File: src/rtl/lane_background.sv
// ---------------------------------------------------------------------------
// lane_background
//   Two-stage pipelined background renderer for the Frogger playfield.
//   Each visible pixel is mapped to a 12-bit RGB colour from a vertical stack
//   of lanes. The lanes are, from top to bottom:
//     - goal grass
//     - river lanes
//     - median grass
//     - road lanes
//     - start grass
//   River and road lanes carry a stripe pattern that scrolls once per frame.
//   Each of these lanes has its own scroll period and direction.
//
//   Optional feature macro: LANE_BG_SCROLL_EN
//     defined   : per-lane offset/frame counters are built; frame_tick and
//                 pause control scrolling.
//     undefined : offsets are constant zero, so the patterns are static.
//                 frame_tick and pause are ignored.
//
// Ports
//   clk        in  1   pixel clock
//   reset      in  1   asynchronous, active-high reset
//   on         in  1   video-active flag from the VGA timing block
//   x          in  10  pixel column
//   y          in  10  pixel row
//   frame_tick in  1   one-cycle pulse per frame (start of vblank)
//   pause      in  1   freezes all scrolling while high
//   rgb        out 12  registered colour, 2 cycles after x/y/on are sampled
// ---------------------------------------------------------------------------
module lane_background #(
  parameter int H_RES        = 640,
  parameter int V_RES        = 480,
  parameter int LANE_SHIFT   = 5,
  parameter int RIVER_LANES  = 6,
  parameter int ROAD_LANES   = 6,
  parameter int STRIPE_SHIFT = 5
) (
  input  logic        clk,
  input  logic        reset,
  input  logic        on,
  input  logic [9:0]  x,
  input  logic [9:0]  y,
  input  logic        frame_tick,
  input  logic        pause,
  output logic [11:0] rgb
);

  localparam int NUM_LANES = RIVER_LANES + ROAD_LANES + 3;
  localparam int NSCR      = RIVER_LANES + ROAD_LANES;
  localparam int LW        = 10 - LANE_SHIFT;
  localparam int JW        = (NSCR > 1) ? $clog2(NSCR) : 1;

  localparam logic [11:0] GREEN      = 12'h0F0;
  localparam logic [11:0] BLACK      = 12'h000;
  localparam logic [11:0] BLUE       = 12'h00F;
  localparam logic [11:0] LIGHT_BLUE = 12'h08F;
  localparam logic [11:0] WHITE      = 12'hFFF;

  // Lane boundaries, expressed as lane indices.
  localparam logic [LW-1:0] L_RIVER_LAST = LW'(RIVER_LANES);
  localparam logic [LW-1:0] L_MEDIAN     = LW'(RIVER_LANES + 1);
  localparam logic [LW-1:0] L_ROAD_FIRST = LW'(RIVER_LANES + 2);
  localparam logic [LW-1:0] L_ROAD_LAST  = LW'(RIVER_LANES + ROAD_LANES + 1);
  localparam logic [LW-1:0] L_START      = LW'(NUM_LANES - 1);
  localparam logic [LW-1:0] L_END        = LW'(NUM_LANES);

  // The bottom two rows of a road lane carry the dash line.
  localparam logic [LANE_SHIFT-1:0] DASH_ROW = LANE_SHIFT'((1 << LANE_SHIFT) - 2);

  // Current scroll offset of every scrolling lane.
  // Scroll index j maps to lanes as follows:
  //   river lanes: j = L-1
  //   road lanes : j = L-2
  logic [STRIPE_SHIFT-1:0] off_val [NSCR];

  genvar gi;

`ifdef LANE_BG_SCROLL_EN
  generate
    for (gi = 0; gi < NSCR; gi++) begin : g_scroll
      localparam int PERIOD   = (gi % 3) + 1;
      localparam int LANE_IDX = (gi < RIVER_LANES) ? gi + 1 : gi + 2;
      // Odd lanes scroll by incrementing the offset.
      // Even lanes scroll by decrementing it.
      localparam bit INC      = (LANE_IDX % 2) == 1;

      logic [STRIPE_SHIFT-1:0] off_reg;
      logic [1:0]              fc_reg;

      always_ff @(posedge clk or posedge reset) begin
        if (reset) begin
          off_reg <= '0;
          fc_reg  <= '0;
        end else if (frame_tick && !pause) begin
          if (fc_reg == 2'(PERIOD - 1)) begin
            fc_reg  <= '0;
            off_reg <= INC ? off_reg + STRIPE_SHIFT'(1) : off_reg - STRIPE_SHIFT'(1);
          end else begin
            fc_reg <= fc_reg + 2'd1;
          end
        end
      end

      assign off_val[gi] = off_reg;
    end
  endgenerate
`else
  generate
    for (gi = 0; gi < NSCR; gi++) begin : g_static
      assign off_val[gi] = '0;
    end
  endgenerate

  logic unused_scroll_inputs;
  assign unused_scroll_inputs = &{1'b0, frame_tick, pause};
`endif

  // ---------------- stage 1: decode coordinate ----------------
  logic [LW-1:0]           lane_next;
  logic [LANE_SHIFT-1:0]   row_next;
  logic [JW-1:0]           scroll_idx;
  logic [STRIPE_SHIFT-1:0] sx_next;
  logic                    in_range_next;

  always_comb begin
    lane_next  = y[9:LANE_SHIFT];
    row_next   = y[LANE_SHIFT-1:0];
    scroll_idx = '0;
    if (lane_next >= LW'(1) && lane_next <= L_RIVER_LAST)
      scroll_idx = JW'(lane_next - LW'(1));
    else if (lane_next >= L_ROAD_FIRST && lane_next <= L_ROAD_LAST)
      scroll_idx = JW'(lane_next - LW'(2));
    // Uses the offset before any same-edge update, so a coincident tick
    // only affects later pixels.
    sx_next       = x[STRIPE_SHIFT-1:0] + off_val[scroll_idx];
    in_range_next = (x < 10'(H_RES)) && (y < 10'(V_RES)) && (lane_next < L_END);
  end

  logic [LW-1:0]         lane_reg;
  logic [LANE_SHIFT-1:0] row_reg;
  logic                  s_reg;       // only the stripe bit of sx is consumed
  logic                  in_range_reg;
  logic                  on_reg;

  always_ff @(posedge clk or posedge reset) begin
    if (reset) begin
      lane_reg     <= '0;
      row_reg      <= '0;
      s_reg        <= 1'b0;
      in_range_reg <= 1'b0;
      on_reg       <= 1'b0;
    end else begin
      lane_reg     <= lane_next;
      row_reg      <= row_next;
      s_reg        <= sx_next[STRIPE_SHIFT-1];
      in_range_reg <= in_range_next;
      on_reg       <= on;
    end
  end

  // ---------------- stage 2: colour lookup ----------------
  logic [11:0] rgb_next;
  logic [11:0] rgb_reg;

  always_comb begin
    rgb_next = BLACK;
    if (on_reg && in_range_reg) begin
      if (lane_reg == '0 || lane_reg == L_MEDIAN || lane_reg == L_START)
        rgb_next = GREEN;
      else if (lane_reg <= L_RIVER_LAST)
        rgb_next = s_reg ? LIGHT_BLUE : BLUE;
      // The remaining in-range lanes are road lanes.
      // The last road lane borders the start grass and has no dash line.
      else if (lane_reg != L_ROAD_LAST && row_reg >= DASH_ROW)
        rgb_next = s_reg ? BLACK : WHITE;
      else
        rgb_next = BLACK;
    end
  end

  always_ff @(posedge clk or posedge reset) begin
    if (reset) rgb_reg <= BLACK;
    else       rgb_reg <= rgb_next;
  end

  assign rgb = rgb_reg;

endmodule

File: config.mk
export PLATFORM = asap7
export DESIGN_NAME = lane_background
export DESIGN_NICKNAME = d
export VERILOG_FILES = /design/src/rtl/lane_background.sv
export SDC_FILE = /design/constraint.sdc
export NUM_CORES = 1
export LEC_CHECK = 0
export ABC_CLOCK_PERIOD_IN_PS = 260
export BUFFER_PORTS_ARGS = -buffer_cell BUFx3_ASAP7_75t_R
export CORE_MARGIN = 3
export CORE_UTILIZATION = 45
export CORNER = TC
export DETAILED_ROUTE_END_ITERATION = 6
export PLACE_DENSITY = 0.8
export SLEW_MARGIN = 5
export SYNTH_ARGS = -nofsm -noshare
export SYNTH_HDL_FRONTEND = slang
export SYNTH_SLANG_ARGS = --single-unit
File: constraint.sdc
# times in ps, capacitances in fF
create_clock -name clk -period 260 [get_ports clk]
set_input_delay 52 -clock clk [delete_from_list [all_inputs] [get_ports clk]]
set_output_delay 52 -clock clk [all_outputs]
set_load 2 [all_outputs]
==> results of run 1 <==
## per-stage QoR
stage                     hold WS, ps  worst slack, ps
after floorplan                  41.6             60.7
after global placement           56.1             56.7
after detailed placement         56.2             53.3
after CTS                        3.52             47.9
after global routing             1.26             43.4
final                            4.04             47.5
## logic make-up (layout without fill, tap and decap cells)
| group | Yosys count | in the layout | synth area share, % |
|---|---|---|---|
| and+or+nand+nor | 13 | 13 | 13.3 |
| DFF | 16 | 16 | 63.0 |
| AOI/OAI and AO/OA | 10 | 10 | 12.4 |
| buffers and inverters | 18 | 41 | 10.8 |
| other | 1 | 16 | 0.455 |
## report_power, final
group / internal, µW / total, µW / switching [µW]
sequential: 55.6 / 58.0 / 2.39
clock: 24.7 / 46.8 / 22.1
combinational: 8.19 / 16.0 / 7.78
total: 88.5 / 121 / 32.2
## metal layers
metal | vias up | share of wire, % | track usage [%]
M5 | 0 | 6.8 | 1.37
M3 | 41 | 38 | 3.63
M6 | 0 | 0 | 0
M1 | 241 | - | -
M4 | 7 | 24 | 3.01
M2 | 306 | 30 | 3.39
M7 | - | 0 | 0
## layout make-up
| class | instances | area [µm²] |
|---|---|---|
| sequential | 16 | 6.07 |
| timing repair buffer | 27 | 2.36 |
| clock buffer | 4 | 0.394 |
| tie | 16 | 0.700 |
| multi-input combinational | 23 | 2.48 |
| fill | 105 | 6.44 |
| tap | 32 | 0.933 |
| inverter | 10 | 0.452 |
## final timing paths
check | start | to
hold reg to reg | in_range_reg | rgb[6]
setup / recovery | lane_reg[2] | rgb[7]
min in group asynchronous | reset | rgb[10]
max in group asynchronous | reset | in_range_reg
hold / removal | on | on_reg
setup reg to reg | lane_reg[2] | rgb[7]
## cell usage in the layout, fill, tap and decap left out
cell / n
BUFx3: 27
DFFASRHQNx1: 16
TIEHIx1: 16
INVx1: 9
AND3x1: 3
OA21x2: 3
BUFx2: 3
OR3x1: 2
AO21x1: 2
NOR2x1: 2
AOI21x1: 2
AND4x1: 2
AND2x2: 1
NOR3x1: 1
OA211x2: 1
INVx2: 1
OR5x1: 1
OA31x2: 1
OAI22x1: 1
AND3x2: 1
BUFx8: 1
==> run metrics, run 1 <==
critical path's largest stage delay=approximately 81 ps; post-synthesis sequential element count=16; max reg flops=5; DR WL/cell=around 1.6 µm; CP Cell Sequence=OR3x1 -> INVx1 -> AO21x1 -> OA31x2; DP Wirelength=about 190 µm; Bufs on Longest Clock Path=2; GP Congestion=about 0.47; critical path depth=4; max cap viols=0; via count=595; Tot Pwr=roughly 120 µW; DRC viols=0; Root Driver=BUFx2; largest net degree at the start of global routing=17; Via density=roughly 4.6; R2R Setup Slk=roughly 48 ps; setup repair after global routing missed its margin=no; post-route cell area=between 10 and 15 µm²; share of cells above drive strength 1=40.6%; ys flop type=DFFASRHQNx1; Ys Warns=1; status=completed; setup_tns=0 ps; fin crit period=roughly 210 ps; vias in the first global route=629; FFs w/ async S/R, synth=100%; Clock Sinks=16; period utilization=~80%; Die W=approximately 11 µm; die area=between 100 and 150 µm²; final setup fails=0; cells after synthesis=between 50 and 60; WL M4=slightly below 50 µm; worst hold-check path type=input pin to register; commonest cells in the synthesized netlist=DFFASRHQNx1, INVx1, BUFx2, AND3x1, OA21x2; TritonCTS Buffers=3; top-count cell post-synth=DFFASRHQNx1; Yosys cell types=19; PortBufs=27; gr ovfl total=0; Antenna Cells=0; max-slew violation count=0; CP max-delay cell=DFFASRHQNx1; Crit path buffers/inverters=1; setup bufs post-CTS=0; hold depth=1; Synth area leaders=DFFASRHQNx1, BUFx2, INVx1, OA21x2, AND3x1; Nets=roughly 120; depth of the most critical reg-to-reg path=4; syn_area_per_cell=between 0.15 and 0.2 µm²; synthesized cell area=9.62 µm²; Placed Cells=approximately 120; dpl cell area=roughly 13 µm²; Crit. End Element=register; leading area contributor after synthesis=DFFASRHQNx1; clk slew on worst S/H paths=about 28 ps; Slew @ Worst Pin=around 130 ps; Setup CP Type=register to register; cell family with most CP delay=flip-flops; Iter 0 DRT Violations=19; post-synthesis sequential area ratio=between 60% and 70%; final wirelength=between 200 and 250 µm; Final Hold Viols=0; Core Util, Final=about two thirds; Final Skew=approximately 3.4 ps; Achievable Freq=4710 MHz; first-pass GRT wire length=roughly 300 µm; required time of the critical path=approximately 290 ps; M2 WL=between 60 and 70 µm; Layout Cells excl Fill=around 130; initial core utilization=between 40% and 50%; H-tree levels=1; crit path launch type=register; first drt pass iteration count=2; M3 wire length=about 78 µm; leak pwr=around 0.0095 µW; Post-CTS Hold Buffers=0; Total GRT Usage=about 2.3%; row count=16; CP Max Fanout=5; TritonCTS clock tree=built; pwr dens=9020 mW/mm²; Die Span Y=10.6 µm; Peak VDD IR=2.84 mV; Slew headroom=59.9%; cells resized by post-CTS repair=0; area delta synth->final=39.1%; worst skew pair latency=~43 ps; crit path DAT=around 240 ps; Core ar.=about 20 µm²; # IOs=37; Detail Route Antenna Nets=0; Synth top area share=between 60% and 70%
Note: power is estimated with default switching activity, not from simulation.
==> run 2: changes to the inputs <==
--- a/config.mk
+++ b/config.mk
@@ -5,13 +5,14 @@
 export SDC_FILE = /design/constraint.sdc
 export NUM_CORES = 1
 export LEC_CHECK = 0
-export ABC_CLOCK_PERIOD_IN_PS = 260
+export ABC_AREA = 1
+export ABC_CLOCK_PERIOD_IN_PS = 184
 export BUFFER_PORTS_ARGS = -buffer_cell BUFx3_ASAP7_75t_R
 export CORE_MARGIN = 3
-export CORE_UTILIZATION = 45
+export CORE_UTILIZATION = 41
 export CORNER = TC
 export DETAILED_ROUTE_END_ITERATION = 6
-export PLACE_DENSITY = 0.8
+export PLACE_DENSITY = 0.76
 export SLEW_MARGIN = 5
 export SYNTH_ARGS = -nofsm -noshare
 export SYNTH_HDL_FRONTEND = slang
==> constraint.sdc (replaced) <==
# times in ps, capacitances in fF
create_clock -name clk -period 184 [get_ports clk]
set_input_delay 36.8 -clock clk [delete_from_list [all_inputs] [get_ports clk]]
set_output_delay 36.8 -clock clk [all_outputs]
set_load 2 [all_outputs]
==> run 2 against run 1 <==
  * The flow now finishes with violations (negative setup slack)
  * Global-route usage fell by 0.085 points
  * Utilization is 1.5 points higher
  * Sequential share of layout area is 6.3 points lower
  * First-iteration DRC count is 42% lower
  * Wire length down 2.0%
  * Design area rose by 16%
  * Highest routed layer unchanged
  * Largest cell class unchanged
  * Final cell count rose by 16%
  * Critical path depth unchanged
  * Largest power group unchanged
==> run metrics, run 2 <==
status=complete, but fails checks (was completed); violated checks=negative setup slack; CP max-delay cell=DFFASRHQNx1 (unchanged); XOR/XNOR share of the synthesized area=1.59% (was 0%); post-synthesis compound-gate area fraction=6.95% (was 12.4%); Critical R2R Capture=rgb[3] (was rgb[7]); max cap viols=0 (unchanged); post-synthesis sequential area ratio=60.2% (was 63.0%); fin crit period=192 ps (was 212 ps); TritonCTS clock tree=built (unchanged); Final Hold Viols=0 (unchanged); worst hold-check path type=input pin to register (unchanged); Worst R2R Start=lane_reg[4] (was lane_reg[2]); worst setup margin=-8.37 ps (was 47.5 ps); leak pwr=0.0130 µW (was 0.00951 µW); Clock Sinks=16 (unchanged); Crit. End Element=register (unchanged); vias in the first global route=715 (was 629); FFs w/ async S/R, synth=100% (unchanged); P_int=130 µW (was 88.5 µW); leading cell types in the layout, fill and taps excluded=BUFx3, DFFASRHQNx1, TIEHIx1 (unchanged); initial core utilization=44.7% (was 48.5%); Die Span Y=11.0 µm (was 10.6 µm); Setup CP Type=register to register (unchanged); Yosys cell types=19 (unchanged); max reg flops=5 (unchanged); Achievable Freq=5200 MHz (was 4710 MHz); Comb pwr share=17.4% (was 13.2%); syn_area_per_cell=0.160 µm² (was 0.166 µm²); first-pass GRT wire length=323 µm (was 302 µm); via count=637 (was 595); Bufs on Longest Clock Path=2 (unchanged); CP Cell Sequence=NAND3x1 -> NOR2x1 -> OAI21x1 -> AND3x2 (was OR3x1 -> INVx1 -> AO21x1 -> OA31x2); crit path launch type=register (unchanged); # IOs=37 (unchanged); Slew @ Worst Pin=126 ps (was 128 ps); leading cell type in the layout, fill and taps excluded=BUFx3 (unchanged); row count=17 (was 16); final setup fails=12 (was 0); die area=120 µm² (was 113 µm²); Sequential Area=6.07 µm² (unchanged); Peak VDD IR=4.90 mV (was 2.84 mV); share of cells above drive strength 1=48.2% (was 40.6%); Antenna Cells=0 (unchanged); top-count cell post-synth=DFFASRHQNx1 (unchanged); clock group share of total power=36.6% (was 38.7%); crit path DAT=219 ps (was 240 ps); Core ar.=22.6 µm² (was 19.8 µm²); clk slew on worst S/H paths=27 ps (was 28 ps); DR WL/cell=1.36 µm (was 1.60 µm); Via density=4.30 (was 4.65); Multi-input gate area=2.87 µm² (was 2.48 µm²); pwr dens=11500 mW/mm² (was 9020 mW/mm²); depth of the most critical reg-to-reg path=4 (unchanged); final wirelength=201 µm (was 205 µm); Root Driver=BUFx2 (unchanged); post-synthesis adder-cell area fraction=0% (unchanged); Slew headroom=60.7% (was 59.9%); synthesized cell area=10.1 µm² (was 9.62 µm²); commonest cells in the synthesized netlist=DFFASRHQNx1, INVx1, BUFx2, NOR2x1, NAND2x1 (was DFFASRHQNx1, INVx1, BUFx2, AND3x1, OA21x2); hold_ws=6.37 ps (was 4.04 ps); CP Max Fanout=4 (was 5); Nets=140 (was 122); DRC viols=0 (unchanged); Switching Fraction=26.9% (was 26.7%); TritonCTS Buffers=3 (unchanged); cell family with most CP delay=simple AND/OR/NAND/NOR gates (was flip-flops); PortBufs=27 (unchanged); required time of the critical path=210 ps (was 287 ps); Synth top area share=60.2% (was 63.0%); R2R Setup Slk=-8 ps (was 48 ps); ys flop type=DFFASRHQNx1 (unchanged); simple-gate share of the synthesized area=20.0% (was 13.3%); Iter 0 DRT Violations=11 (was 19); first drt pass iteration count=2 (unchanged); worst skew pair latency=43 ps (about the same); critical path's largest stage delay=77 ps (was 81 ps); max-slew violation count=0 (unchanged); Total GRT Usage=2.17% (was 2.25%); Final Skew=3.32 ps (was 3.35 ps); Reg power frac=46.1% (was 48.0%); CP Capture Point=rgb[3] (was rgb[7]); filler cell count=103 (was 105); Crit path buffers/inverters=0 (was 1); Ys Warns=1 (unchanged); Detail Route Antenna Nets=0 (unchanged); Synth area leaders=DFFASRHQNx1, NOR2x1, BUFx2, NAND2x1, INVx1 (was DFFASRHQNx1, BUFx2, INVx1, OA21x2, AND3x1); cells after synthesis=63 (was 58); period utilization=105% (was 81.7%); Worst setup startpoint=lane_reg[4] (was lane_reg[2]); largest family of logic cells by synthesized area=simple AND/OR/NAND/NOR gates (unchanged); DP Wirelength=174 µm (was 187 µm); post-synthesis sequential element count=16 (unchanged); area delta synth->final=54.4% (was 39.1%); Core Util, Final=69.0% (was 67.5%); setup repair after global routing missed its margin=yes (was no); GP Congestion=0.481 (was 0.467); largest net degree at the start of global routing=17 (unchanged); gr ovfl total=0 (unchanged); critical path depth=4 (unchanged); H-tree levels=1 (unchanged); leading area contributor after synthesis=DFFASRHQNx1 (unchanged); P_sw=48.0 µW (was 32.2 µW); Die W=11.0 µm (was 10.6 µm)
-- run 2: changes by cell type after synthesis, moves of 2 or more --
cell,before,now
OA21x2,3,1
OR3x1,2,0
NAND3x1,0,2
NOR2x1,2,7
NAND2x1,0,5
AND3x1,3,1
AO21x1,2,0
-- run 2: logic make-up (layout without fill, tap and decap cells) --
logic type / after synthesis / in the layout
AND/OR/NAND/NOR: 20 / 20
flip-flops: 16 / 16
XOR/XNOR: 1 / 1
other: 1 / 16
AO/OA/AOI/OAI: 6 / 6
buffers and inverters: 19 / 55
-- run 2: per-stage QoR --
step | setup slack (ps) | power (µW) | area (µm²) | TNS [ps] | std cells
after global routing | -16.4 | 184 | 15.6 | -129 | 148
after global placement | -4.55 | 109 | 13.5 | -7.46 | 131
final | -8.37 | 178 | 15.6 | -32.4 | 148
after detailed placement | -7.20 | 109 | 13.5 | -18.1 | 131
after floorplan | 0.0621 | 99.4 | 10.7 | 0 | 78
after CTS | -8.21 | 179 | 14.9 | -24.0 | 148
-- run 2: power groups by stage --
stage	Sequential (µW)	Combinational, µW	Clock [µW]
after floorplan	84.1	15.2	0
after CTS	82.1	29.9	66.8
after detailed placement	84.4	25.1	0
after global placement	84.3	24.7	0
after global routing	82.4	32.8	69.2
final	82.1	31.0	65.2
-- run 2: per-layer routing --
metal  share of wire, %  wire, µm  up-vias  track usage [%]
M7                    0         0        -                0
M6                    0         0        0                0
M5                  4.0         8        0            0.828
M4                   30        60        5             3.61
M3                   40        80       44             3.52
M2                   26        52      319             3.03
M1                    -         -      269                -
-- run 2: layout make-up --
type,instances,share of cell area [%]
flip-flops and latches,16,39.0
repair buffers,40,25.6
inverters,11,3.56
multi-input cells,27,18.5
clock buffers,4,2.53
well taps,34,6.37
tie cells,16,4.50
-- run 2: how the worst min path moves through the flow --
stage / startpoint / endpoint / slack, ps / cells after the start
final: on / on_reg / 6 / 2
after global routing: on / on_reg / 3 / 2
after CTS: y[4] / row_reg[4] / 5 / 2
after detailed placement: y[4] / row_reg[4] / 41 / 1
after global placement: on / on_reg / 41 / 1
after floorplan: y[5] / lane_reg[0] / 26 / 0
-- run 2: what timing repair did --
item,in CTS,in global routing
setup buffers,2,0
setup endpoints to repair,9,15
hold endpoints to repair,11,0
hold buffers,11,0
pin swaps,1,0
resized for setup,2,12
==> run 3: changes to the inputs <==
--- a/config.mk
+++ b/config.mk
@@ -9,10 +9,10 @@
 export ABC_CLOCK_PERIOD_IN_PS = 184
 export BUFFER_PORTS_ARGS = -buffer_cell BUFx3_ASAP7_75t_R
 export CORE_MARGIN = 3
-export CORE_UTILIZATION = 41
+export CORE_UTILIZATION = 30
 export CORNER = TC
 export DETAILED_ROUTE_END_ITERATION = 6
-export PLACE_DENSITY = 0.76
+export PLACE_DENSITY = 0.6
 export SLEW_MARGIN = 5
 export SYNTH_ARGS = -nofsm -noshare
 export SYNTH_HDL_FRONTEND = slang
==> run 3 against run 2 <==
  * The run still ends with negative setup slack unresolved
  * Global-route usage shrank 0.47 points
  * Critical path depth increased by 1
  * Via count down 1.3%
  * Fmax increased by 1.4%
  * Count of clock-buffer cells in the layout down 1
  * Clock skew up 0.16 ps
  * Register-to-register slack improved by 3 ps
  * Sequential power is essentially flat
  * Combinational power down 3%
  * Non-clock buffer count shrank 1
  * Setup slack improved by 2.6 ps
  * Worst hold slack better by 0.80 ps
  * Critical path type unchanged
  * Critical endpoint unchanged
  * Highest routed layer unchanged
==> run metrics, run 3 (synthesis gave the netlist of run 2 again) <==
dpl cell area=13.7 µm² (was 13.5 µm²); Comb pwr share=19.1% (was 17.4%); Iter 0 DRT Violations=4 (was 11); Bufs on Longest Clock Path=2 (unchanged); required time of the critical path=210 ps (about the same); Peak VDD IR=3.84 mV (was 4.90 mV); # IOs=37 (unchanged); Setup CP Type=register to register (unchanged); setup repair after global routing missed its margin=yes (unchanged); area delta synth->final=51.7% (was 54.4%); period utilization=103% (was 105%); fin crit period=190 ps (was 192 ps); Die Span Y=11.8 µm (was 11.0 µm); worst setup margin=-5.80 ps (was -8.37 ps); post-route cell area=15.3 µm² (was 15.6 µm²); TritonCTS Buffers=3 (unchanged); M3 Usage GRT=2.65% (was 3.52%); Clock Sinks=16 (unchanged); worst skew pair latency=42 ps (was 43 ps); Slew headroom=59.9% (was 60.7%); leading cell type in the layout, fill and taps excluded=BUFx3 (unchanged); clk slew on worst S/H paths=26 ps (was 27 ps); worst hold-check path type=input pin to register (unchanged); status=complete, but fails checks (unchanged); P_int=112 µW (was 130 µW); via count=629 (was 637); DRC viols=0 (unchanged); max-slew violation count=0 (unchanged); R2R Setup Slk=-6 ps (was -8 ps); cell family with most CP delay=flip-flops (was simple AND/OR/NAND/NOR gates); crit path DAT=216 ps (was 219 ps); most heavily used metal layer in global routing=M4 (unchanged); violated checks=negative setup slack (unchanged); share of cells above drive strength 1=46.4% (was 48.2%); Reg power frac=52.0% (was 46.1%); first drt pass iteration count=2 (unchanged); Via density=4.14 (was 4.30); GR Layer Usage M2=2.33% (was 3.03%); die area=139 µm² (was 120 µm²); TritonCTS clock tree=built (unchanged); max cap viols=0 (unchanged); initial core utilization=32.6% (was 44.7%); leading cell types in the layout, fill and taps excluded=BUFx3, DFFASRHQNx1, TIEHIx1 (unchanged); Final Skew=3.48 ps (was 3.32 ps); CP max-delay cell=DFFASRHQNx1 (unchanged); Slew @ Worst Pin=128 ps (was 126 ps); Crit path buffers/inverters=1 (was 0); leak pwr=0.0119 µW (was 0.0130 µW); Root Driver=BUFx2 (unchanged); Nets=139 (was 140); DR WL/cell=1.26 µm (was 1.36 µm); GP Congestion=0.457 (was 0.481); max reg flops=5 (unchanged); crit path launch type=register (unchanged); CP Cell Sequence=INVx2 -> NAND3x1 -> NOR2x1 -> OAI21x1 -> AND3x2 (was NAND3x1 -> NOR2x1 -> OAI21x1 -> AND3x2); Detail Route Antenna Nets=0 (unchanged); Crit. End Element=register (unchanged); P_sw=46.1 µW (was 48.0 µW); CP Max Fanout=4 (unchanged); Core ar.=30.9 µm² (was 22.6 µm²); Switching Fraction=29.2% (was 26.9%); final setup fails=7 (was 12); final wirelength=191 µm (was 201 µm); Layout Cells excl Fill=152 (was 148); gr ovfl total=0 (unchanged); Final Hold Viols=0 (unchanged); critical path's largest stage delay=76 ps (was 77 ps); M4 usage=2.77% (was 3.61%); first-pass GRT wire length=286 µm (was 323 µm); DP Wirelength=173 µm (was 174 µm); Achievable Freq=5270 MHz (was 5200 MHz); row count=20 (was 17); filler cell count=159 (was 103); Tot Pwr=158 µW (was 178 µW); Die W=11.8 µm (was 11.0 µm); PortBufs=27 (unchanged); H-tree levels=1 (unchanged); clock group share of total power=28.9% (was 36.6%); pwr dens=10300 mW/mm² (was 11500 mW/mm²); vias in the first global route=655 (was 715); hold_ws=7.17 ps (was 6.37 ps); largest net degree at the start of global routing=17 (unchanged); Total GRT Usage=1.70% (was 2.17%); Antenna Cells=0 (unchanged); Placed Cells=137 (was 131)
## run 3: cell type report
cell class / count / area, µm² / share of cell area, %
clock buffers: 3 / 0.219 / 1.43
inverters: 11 / 0.539 / 3.53
multi-input cells: 27 / 2.87 / 18.8
flip-flops and latches: 16 / 6.07 / 39.7
well taps: 40 / 1.17 / 7.63
tie cells: 16 / 0.700 / 4.58
repair buffers: 39 / 3.72 / 24.3
## run 3: through the flow
step | TNS [ps] | worst slack (ps) | utilization, %
floorplan | 0 | 0.0621 | -
global placement | -10.3 | -5.12 | 44.2
detailed placement | -15.6 | -6.85 | 44.2
CTS | -17.5 | -6.52 | 47.8
global route | -81.9 | -10.4 | 49.4
finish | -14.0 | -5.80 | 49.4
## run 3: power by group through the flow
| stage | Combinational [µW] | Clock (µW) | Sequential (µW) |
|---|---|---|---|
| after floorplan | 15.2 | 0 | 84.1 |
| after global placement | 24.9 | 0 | 84.3 |
| after detailed placement | 25.1 | 0 | 84.4 |
| after CTS | 29.5 | 46.6 | 82.2 |
| after global routing | 31.9 | 49.0 | 82.4 |
| final | 30.1 | 45.7 | 82.1 |
## run 3: final timing paths
| path | cells past startpoint | endpoint | startpoint |
|---|---|---|---|
| min | 2 | row_reg[4] | y[4] |
| max reg2reg | 5 | rgb[3] | lane_reg[3] |
| max in group asynchronous | 2 | rgb[10] | reset |
| min reg2reg | 2 | rgb[3] | in_range_reg |
| min in group asynchronous | 2 | on_reg | reset |
| max | 5 | rgb[3] | lane_reg[3] |
## run 3: what timing repair did
item                       4_1_cts  5_1_grt
pin swaps                        1        3
setup buffers                    1        0
hold endpoints to repair        11        0
setup endpoints to repair        3       12
hold buffers                    11        0
gates resized for setup          0       10
## run 3: layer usage
layer / wire length [µm] / up-vias
M4: 51 / 10
M1: - / 266
M2: 58 / 320
M5: 13 / 0
M3: 67 / 33
M7: 0 / -
M6: 0 / 0
